`config.mk`:
```
export PLATFORM = asap7
export DESIGN_NAME = gate_result_buffer
export DESIGN_NICKNAME = d
export VERILOG_FILES = /design/src/rtl/gate_result_buffer.sv
export SDC_FILE = /design/constraint.sdc
export NUM_CORES = 1
export LEC_CHECK = 0
export ABC_CLOCK_PERIOD_IN_PS = 240
export BUFFER_PORTS_ARGS = -buffer_cell BUFx4_ASAP7_75t_R
export CAP_MARGIN = 0
export CELL_PAD_IN_SITES_DETAIL_PLACEMENT = 1
export CELL_PAD_IN_SITES_GLOBAL_PLACEMENT = 2
export CORE_MARGIN = 1
export CORE_UTILIZATION = 33
export CORNER = BC
export CTS_CLUSTER_DIAMETER = 20
export DETAILED_ROUTE_END_ITERATION = 10
export PLACE_DENSITY_LB_ADDON = 0.1
export SYNTH_ARGS = -nofsm -noshare
export SYNTH_HDL_FRONTEND = slang
export SYNTH_SLANG_ARGS = --single-unit
```
`constraint.sdc`:
```
# times in ps, capacitances in fF
create_clock -name clk -period 240 [get_ports clk]
set_input_delay 48 -clock clk [delete_from_list [all_inputs] [get_ports clk]]
set_output_delay 48 -clock clk [all_outputs]
set_load 0.5 [all_outputs]
```
`src/rtl/gate_result_buffer.sv`:
```
// FWFT result buffer behind the bitwise gate stage: valid/ready in, valid/ready out.
// Optional statistics counters are built when GATE_RESULT_STATS_EN is defined.
module gate_result_buffer #(
  parameter int DATA_W = 2,
  parameter int DEPTH  = 4,
  parameter int CNT_W  = 8
) (
  input  logic                       clk,
  input  logic                       rst_n,
  input  logic                       flush,
  input  logic                       in_valid,
  output logic                       in_ready,
  input  logic [DATA_W-1:0]          in_data,
  output logic                       out_valid,
  input  logic                       out_ready,
  output logic [DATA_W-1:0]          out_data,
  output logic [$clog2(DEPTH):0]     level,
  output logic [CNT_W-1:0]           ones_cnt,
  output logic [CNT_W-1:0]           total_cnt
);

  localparam int AW = $clog2(DEPTH);
  localparam int PW = AW + 1;

  logic [PW-1:0]     r_wr_ptr;
  logic [PW-1:0]     r_rd_ptr;
  logic [DATA_W-1:0] r_mem [DEPTH];
  logic              r_alive;

  logic w_full;
  logic w_empty;
  logic w_push;
  logic w_pop;

  assign w_full  = (r_wr_ptr[AW] != r_rd_ptr[AW]) &&
                   (r_wr_ptr[AW-1:0] == r_rd_ptr[AW-1:0]);
  assign w_empty = (r_wr_ptr == r_rd_ptr);

  // r_alive keeps in_ready low until the first edge after reset release
  assign in_ready  = r_alive & ~w_full & ~flush;
  assign out_valid = ~w_empty;
  assign out_data  = r_mem[r_rd_ptr[AW-1:0]];
  assign level     = r_wr_ptr - r_rd_ptr;

  assign w_push = in_valid & in_ready;
  assign w_pop  = out_valid & out_ready & ~flush;

  always_ff @(posedge clk or negedge rst_n) begin
    if (!rst_n) begin
      r_alive  <= 1'b0;
      r_wr_ptr <= '0;
      r_rd_ptr <= '0;
    end else begin
      r_alive <= 1'b1;
      if (flush) begin
        r_wr_ptr <= '0;
        r_rd_ptr <= '0;
      end else begin
        if (w_push) r_wr_ptr <= r_wr_ptr + PW'(1);
        if (w_pop)  r_rd_ptr <= r_rd_ptr + PW'(1);
      end
    end
  end

  // Storage is reset so out_data reads zero while rst_n is low
  always_ff @(posedge clk or negedge rst_n) begin
    if (!rst_n) begin
      for (int unsigned i = 0; i < DEPTH; i++) r_mem[i] <= '0;
    end else if (w_push) begin
      r_mem[r_wr_ptr[AW-1:0]] <= in_data;
    end
  end

`ifdef GATE_RESULT_STATS_EN
  logic [CNT_W-1:0] r_ones_cnt;
  logic [CNT_W-1:0] r_total_cnt;

  always_ff @(posedge clk or negedge rst_n) begin
    if (!rst_n) begin
      r_ones_cnt  <= '0;
      r_total_cnt <= '0;
    end else if (w_push) begin
      if (r_total_cnt != '1) r_total_cnt <= r_total_cnt + CNT_W'(1);
      if ((in_data == '1) && (r_ones_cnt != '1)) r_ones_cnt <= r_ones_cnt + CNT_W'(1);
    end
  end

  assign ones_cnt  = r_ones_cnt;
  assign total_cnt = r_total_cnt;
`else
  assign ones_cnt  = '0;
  assign total_cnt = '0;
`endif

endmodule

```
Word level (Yosys, flattened, before mapping)
Index checks and enable logic that the tools add are counted.
{"block": "op_classes", "add_sub_neg": 3, "order_cmp": 3, "eq_ne": 3, "mux": 10, "bitwise_logic": 10, "reduce_logical": 4}
{"op": "two-way mux 3 bit", "n": 4}
{"op": "bitwise mux 8 bit", "n": 1}
{"op": "adder 3 x 1 -> 3 bit, second input constant", "n": 2}
{"op": ">= comparator 3 bit, second input constant", "n": 2}
{"op": "two-way mux 2 bit", "n": 3}
{"op": "NOT 2 -> 3 bit", "n": 2}
{"op": "AND 1 bit", "n": 5}
{"op": "binary-select mux 2 bit (select 2 bit)", "n": 1}
{"op": "demux 2 bit (select 2 bit)", "n": 1}
{"op": "nonzero test 2 bit", "n": 2}
{"op": "equality test 3 bit", "n": 1}
{"op": "< comparator 3 x 1 -> 1 bit, second input constant", "n": 1}
{"op": "NOT 1 bit", "n": 3}
{"op": "subtractor 3 bit", "n": 1}
{"op": "equality test 2 bit", "n": 1}
{"op": "logical AND 1 bit", "n": 2}
{"op": "inequality test 1 bit", "n": 1}
{"block": "word_totals", "reg_bits": 15, "in_bits": 7, "output_inout_bits": 23, "elab_cells": 40}

Longest topological paths before layout
Gate-level depths: netlist of the first run.
{"block": "logic_depth", "word_depth": 8, "mapped_depth": 6, "ltp_nobuf": 4}

Least setup slack after synthesis of the first run
Ideal clock, no wire load.
{"block": "synth_path", "kind": "reg-to-output", "start": "register r_rd_ptr[1]", "end": "output in_ready", "arrival_ps": 163.3, "t_required_ps": 192.0, "path_slack_ps": 28.7, "path_stages_with_launch": 7, "path_buffers": 2, "path_cell_list": "DFFASRHQNx1 BUFx6f XOR2x2 NOR3x2 BUFx6f OR3x2 INVx1"}
{"block": "synth_between", "elab_chain_cells": 5}
{"item": "start, declared", "line": "26", "rtl": "logic [PW-1:0] r_rd_ptr;"}
{"item": "start signal, assigned", "line": "60", "rtl": "if (w_pop) r_rd_ptr <= r_rd_ptr + PW'(1);"}
{"item": "equality test 2 bit", "line": "36", "rtl": "(r_wr_ptr[AW-1:0] == r_rd_ptr[AW-1:0]);"}
{"item": "logical AND 1 bit", "line": "35", "rtl": "assign w_full = (r_wr_ptr[AW] != r_rd_ptr[AW]) &&"}
{"item": "NOT 1 bit", "line": "40", "rtl": "assign in_ready = r_alive & ~w_full & ~flush;"}
{"item": "AND 1 bit (2 in series)", "line": "40"}
{"item": "end, declared", "line": "12", "rtl": "output logic in_ready,"}
Every way passes these cells.

Worst setup path after layout of the first run
{"block": "layout_path", "start": "register r_rd_ptr[0]", "end": "output in_ready"}
The elaborated chain is that of the path after synthesis.

==> results.txt, run 1 <==
* Routability Congestion: ~0.52
* Count of synthesis-stage warnings from yosys: 1
- Number of vias after detailed routing: 1053
* Share of Yosys cell area claimed by the top area cell type: 37.8%
- Routed Antenna Nets: 0
* Setup slack at placement: between 30 and 40 ps
* Total grt overflow: 0
* Area share of xor/xnor cells in the synthesized design: under 10%
- In the finished design, the share of the clock period the worst path needs comes to 96.5%.
- After floorplanning, the core was sized to cover 43.4 sq um.
* Mean Syn Cell Area: around 0.13 sq um
* DRT Pass-1 Iters: 2
- The synthesized netlist devotes between 10% and 20% of its cell area to compound gates.
- The critical path goes through XOR2x2 -> NOR3x2 -> OR3x2 -> INVx1 -> BUFx4.
- TritonCTS buffer count: 3
- In this run the power density over the cells is 14100 mW/mm^2.
* Simple-gate share of the synthesized area: about a quarter
- For the worst setup path, the data arrival time is around 180 ps.
- The tool flagged a number of max-cap violations equal to 0.
- TritonCTS built the clock tree.
* Crit. End Element: output pin
- Adding up every negative setup slack in the final design gives 0 ps.
* Fmax: 4.32 GHz
- Slew Viols, Final: 0
- Along the worst path, the maximum fanout reaches 5.
- In this run the number of H-tree levels came out at 1.
- After clock tree synthesis, the clock-pin slew on the worst setup and hold paths is around 20 ps.
- By area, the combinational part of the netlist is dominated by simple AND/OR/NAND/NOR gates.
- Ant. Diodes: 0
- 30 I/O pins were placed.
- Die Area: 76.7 sq um
* Number of clock sinks: 15
- From bottom edge to top edge, the die measures 8.76 um.
* Worst vdd rail ir drop: 1850 uV
- Yosys top cell by area: DFFASRHQNx1
- Clock insertion delay at the later pin of the skew report: between 30 and 40 ps
- For this design, the slowest cell found on the critical path is DFFASRHQNx1.
- Fraction of layout instances using a drive strength above 1: 29.8%
- Count of mapped cells out of synthesis: about 120
- RSZ-0062 raised after global routing: no
- In this design, the stage delay of the slowest critical-path cell is 54 ps.
* Worst setup margin: 8.48 ps
* Req. time, crit path: 192 ps
- Average routed wire per standard cell: roughly 1.5 um
- Result of the run: completed
* Portion of the post-synthesis area used by sequential elements: a little under two fifths
- Static Leak: 8.83 nW
* Number of port buffers: 13
* Root Buffer: BUFx2
- The library cell used most frequently in the layout, excluding fill and tap cells, is INVx1.
* Routed M2 length: 122 um
* Pin count of the biggest net entering global routing: 16
- For this run, design rule violations remaining after detail routing come to 0.
- The routed design has 308 um of wire.
* Via density: approximately 5.3
- M3 routed WL: roughly 150 um
* Overall Global Routing Usage: 5.30%
* Final setup fails: 0
- The number of hold buffers added after CTS was 0.
* Via count of the first global-routing pass: 1063
- Cell types with the largest area share after synthesis: DFFASRHQNx1 38%, BUFx2 7.7%, AO21x1 5.8%
- Initial core utilization: 34.7%
* Setup CP Type: reg2out
- Headroom to the max-slew limit came out at 88.4%.
* Clock tree buffer depth: 2
- The floorplan has 24 rows.
- The hold violation total from the final report was 0.
- Min Clock Period, post-route: approximately 230 ps
- Number of violations reported at the end of detailed-routing iteration 0: 28
* First-pass GRT wire length: 501 um
* Arithmetic-cell share of the synthesized area counting full adders, half adders and majority gates: between 1 and 1.5%
* Startpoint class of the critical path: flop
- Number of nets at the end of the flow: 160
- In this run, distinct cell masters in the synthesized netlist total 25.
* Worst min-delay path class: in2async
- Detailed Place HPWL: between 200 and 300 um
* Relative area change from synthesis to final layout: 21.7%
- The top cell types in the final layout, fill and taps aside, are 17 x INVx1, 16 x TIELOx1, 16 x TIEHIx1.
- Horizontal extent of the die: roughly 9 um
* Pin slew with the least headroom to its limit: between 30 and 40 ps
- Netlist Area Pre-Place: 15.1 sq um
* Length of routed M4 wiring: around 26 um
- Skew final: 1.93 ps
- Synth Register Bits: 15
==> stage by stage <==
stage / instance area (sq um) / hold slack, ps / cells / power (mW) / util, %
finish: 18.3 / 16.5 / 199 / 0.258 / 42.2
detailed placement: 17.8 / 48.9 / 193 / 0.205 / 41.1
global placement: 17.8 / 48.8 / 193 / 0.204 / 41.1
CTS: 18.2 / 15.4 / 197 / 0.257 / 41.8
global route: 18.3 / 15.7 / 199 / 0.269 / 42.2
floorplan: 16.4 / 31.1 / 147 / 0.175 / -
==> layer usage <==
layer	up-vias	global-route usage [%]	part of all wire, %
M4	16	2.20	8.4
M6	0	0	0
M2	578	11.0	40
M5	0	2.24	4.5
M3	52	10.5	47
M7	-	0	0
M1	407	-	-
==> worst max-delay path: cells and delay by family (launching register included) <==
kind          cells  cell delay (ps)
flops             1               54
simple gates      2               36
buf+inv           2               23
xor+xnor          1               37
==> power breakdown <==
| group | switching [mW] | total (mW) | internal, mW |
|---|---|---|---|
| clock | 0.0301 | 0.0524 | 0.0222 |
| sequential | 0.0111 | 0.0990 | 0.0879 |
| combinational | 0.0441 | 0.107 | 0.0629 |
| total | 0.0853 | 0.258 | 0.173 |
==> timing repair <==
item / CTS / global route
endpoints found under the setup margin: 2 / 2
gates resized for setup: 1 / 0
setup buffers: 0 / 2
hold endpoints to repair: 0 / 0
==> layout make-up <==
| class | instances | area [sq um] |
|---|---|---|
| Fill cell | 303 | 25.1 |
| Multi-Input combinational cell | 63 | 6.90 |
| Sequential cell | 15 | 5.69 |
| Timing Repair Buffer | 19 | 1.85 |
| Tap cell | 48 | 1.40 |
| Tie cell | 32 | 1.40 |
| Inverter | 18 | 0.802 |
| Clock buffer | 4 | 0.292 |
==> cells in the mapped netlist (all sizes together) <==
master	number
XOR2	3
OR4	1
AND3	4
AND5	3
AND2	2
OA31	1
NOR2	6
INV	18
BUF	19
XNOR2	3
OA211	3
NAND2	4
FA	1
TIEHI	1
TIELO	1
NAND3	1
AO21	11
OA21	6
OR3	9
OR5	4
NOR3	1
DFFASRHQN	15
==> sequential cells by signal (all words and copies together), names as in the netlist <==
name,count
r_mem,8
r_rd_ptr,3
r_wr_ptr,3
r_alive,1
==> cells by family after synthesis <==
kind of cell,Yosys count
fa+ha+maj,1
flops,15
compound gates,21
simple gates,35
xor+xnor,6
buf+inv,37
other cells,2
==> final timing paths <==
path | from | to | slack [ps] | depth (start not counted)
worst min register to register | r_mem[6]$_DFFE_PN0P_ | r_mem[6]$_DFFE_PN0P_ | 48 | 2
worst max register to register | r_rd_ptr[0]$_DFFE_PN0P_ | r_mem[2]$_DFFE_PN0P_ | 59 | 4
min in group clk | flush | r_wr_ptr[1]$_DFFE_PN0P_ | 43 | 3
worst min-delay path | rst_n | r_wr_ptr[1]$_DFFE_PN0P_ | 16 | 1
worst max-delay path | r_rd_ptr[0]$_DFFE_PN0P_ | in_ready | 8 | 5
max in group asynchronous | rst_n | r_wr_ptr[0]$_DFFE_PN0P_ | 211 | 1
No activity file was read; power rests on OpenSTA's default activity.
==> inputs of run 2 (changes only) <==
--- a/config.mk
+++ b/config.mk
@@ -15,7 +15,7 @@
 export CORNER = BC
 export CTS_CLUSTER_DIAMETER = 20
 export DETAILED_ROUTE_END_ITERATION = 10
-export PLACE_DENSITY_LB_ADDON = 0.1
+export PLACE_DENSITY = 0.77
 export SYNTH_ARGS = -nofsm -noshare
 export SYNTH_HDL_FRONTEND = slang
 export SYNTH_SLANG_ARGS = --single-unit
==> run 2 against run 1 <==
Global-route usage grew 0.19 points. Sequential power shrank 0.4%. Non-clock buffer count up 4. Clock skew up 0.78 ps. Clock power increased by 53%. Final cell count up 2.0%. Register-to-register slack worse by 23 ps. Core utilization is 1.2 points higher. Final area rose by 2.9%. Die area is the same. Via count increased by 5.0%. Worst hold slack got worse by 2.7 ps. Highest routed layer unchanged.
==> results.txt, run 2 (synthesis results as in run 1) <==
- Fraction of power spent switching nets: 31.5%
- Routability Congestion: 0.501
* Clock-pin slew of the registers on the worst-case setup and hold paths: 23 ps
- GRT M2 Usage: 11.0%
- Max-cap violations in this run came to 0.
* Detailed Place HPWL: roughly 250 um
- Pin slew with the least headroom to its limit: between 30 and 40 ps
* Via count of the first global-routing pass: ~1100
- Number of hold buffers added after cts: 0
- The register with the most flip-flops in the layout has 8 of them.
- The largest registers in the layout are r_mem (8), r_rd_ptr (3), r_wr_ptr (3).
- Die Area: about 77 sq um
- RSZ-0062 raised after global routing: no
- In this run the number of H-tree levels came out at 1.
- STA puts the critical path data required time at 192 ps.
* Number of vias after detailed routing: 1106
- Worst-case hold slack: 13.8 ps
- For the worst-skew pair, the clock arrives at the later sink with an insertion delay of between 30 and 40 ps.
- Sw Pwr: 0.0928 mW
- Across the routed clock network, the largest skew measured is 2.70 ps.
- For the worst setup path, the data arrival time is 185 ps.
- The run finished with clean final reports.
- Once placement finished, the instance area stood at between 15 and 20 sq um.
- Root Buffer: BUFx2
- Setup slack at placement: 35.5 ps
* DRT Pass-1 Iters: 3
* Worst vdd rail ir drop: between 2000 and 2500 uV
- Number of nets at the end of the flow: 164
- M4 Usage GRT: under 10%
* Average routed wire per standard cell: roughly 1.6 um
- Number of violations reported at the end of detailed-routing iteration 0: 30
* Top-Level Pins: 30
- For this run, global-route usage on M3 was measured as around 11%.
* First-pass GRT wire length: 514 um
* Vertical extent of the die: a little under 9 um
- The total overflow left after global routing is 0.
- Reg with most FFs: r_mem
* Total design power: between 0.2 and 0.3 mW
- Comb power frac: between 30 and 40%
- Slew headroom: 88.5%
- Final standard cell count with taps included and fillers excluded: 203
- Most frequent cells in the layout: 16 x INVx1, 16 x TIELOx1, 16 x TIEHIx1
* Power density normalized to cell area: 15600 mW/mm^2
- Clock tree buffer depth: 2
- Final hold vios: 0
- Routed Antenna Nets: 0
- The path class of the tightest hold or removal check is in2async.
- TritonCTS built the clock tree.
- Port buffering added 13 buffers.
- The share of total power dissipated in the clock network is 27.3%.
* Number of clock sinks: 15
- Setup TNS Final: 0 ps
* Horizontal extent of the die: 8.76 um
* Layout Utilization: 43.5%
- Summed over all cells, the static leakage comes to 9.37 nW.
* Fin crit share: 97.1%
* Relative area change from synthesis to final layout: 25.3%
- The layer flagged by global routing as most heavily used is M2.
* Number of core rows: 24
* Crit. End Element: output pin
- Startpoint class of the critical path: flop
- Fraction of layout instances using a drive strength above 1: 32.3%
- Setup violations remaining at the end of the flow were counted as 0.
- Once routing completed, OpenROAD measured the worst setup slack at 6.86 ps.
- Wire length after detailed routing: 328 um
- Global routing used 5.49% of the available tracks across all layers.
* Via density: between 5 and 6
* Ant. Diodes: 0
- The share of total power dissipated in sequential elements is between 30% and 40%.
- Beginning of the worst register-to-register path: r_rd_ptr[0]$_DFFE_PN0P_
- Maximum fanout along the worst path: 6
* Placeable core area: around 43 sq um
- The critical path is of the reg2out type.
* Internal Pwr Total: 0.201 mW
* Drt drc: 0
- Fmax: 4.29 GHz
* TritonCTS buffer count: 3
- Initial core utilization: 34.7%
- Slew Viols, Final: 0
- Entering global routing, the biggest net connects 16 pins.
* # placed instances: 192
* Min Clock Period, post-route: ~230 ps
* Start point of the critical path: r_rd_ptr[0]$_DFFE_PN0P_
- Post-route design area: 18.9 sq um
==> run 2: cell types whose count changed in the layout (fill, tap and decap cells not counted) <==
| cell | previous run | this run |
|---|---|---|
| BUFx12 | 0 | 1 |
| BUFx3 | 6 | 10 |
| BUFx4 | 13 | 12 |
| INVx1 | 17 | 16 |
| BUFx4f | 0 | 1 |
| BUFx2 | 4 | 3 |
| INVx2 | 1 | 2 |
==> run 2: worst paths after layout <==
kind	to	cells after the start	slack (ps)
worst max-delay path	level[2]	5	7
worst min-delay path	r_rd_ptr[1]$_DFFE_PN0P_	1	14
worst max register to register	r_rd_ptr[2]$_DFFE_PN0P_	6	36
worst min register to register	r_mem[7]$_DFFE_PN0P_	2	49
max in group asynchronous	r_mem[2]$_DFFE_PN0P_	1	214
min in group clk	r_wr_ptr[1]$_DFFE_PN0P_	3	40
==> run 2: cell type report <==
class	instances	area [sq um]
Clock buffer	4	0.452
Fill cell	319	24.5
Inverter	18	0.816
Multi-Input combinational cell	63	6.90
Sequential cell	15	5.69
Tap cell	48	1.40
Tie cell	32	1.40
Timing Repair Buffer	23	2.22
==> run 2: what timing repair did <==
action	CTS	global route
endpoints found under the setup margin	2	3
setup buffers	3	4
gates resized for setup	0	3
pin swaps	0	4
==> run 2: layer usage <==
layer	routed length (um)	up-vias
M7	0	-
M6	0	0
M5	14	0
M4	20	17
M3	166	56
M2	126	618
M1	-	415
==> run 2: power groups by stage <==
stage          clock [mW]  combinational (mW)  sequential, mW
3_3_place_gp            0               0.103           0.101
6_report           0.0802               0.115          0.0986
4_1_cts            0.0799               0.108          0.0986
2_1_floorplan           0              0.0756          0.0994
3_5_place_dp            0               0.103           0.102
5_1_grt            0.0838               0.121          0.0996
==> run 2: worst max-delay path, stage by stage, from the launching register on <==
cell         delay (ps)
DFFASRHQNx1          56
INVx2                18
NAND2x1              11
FAx1                 18
XNOR2x2              29
BUFx4                18
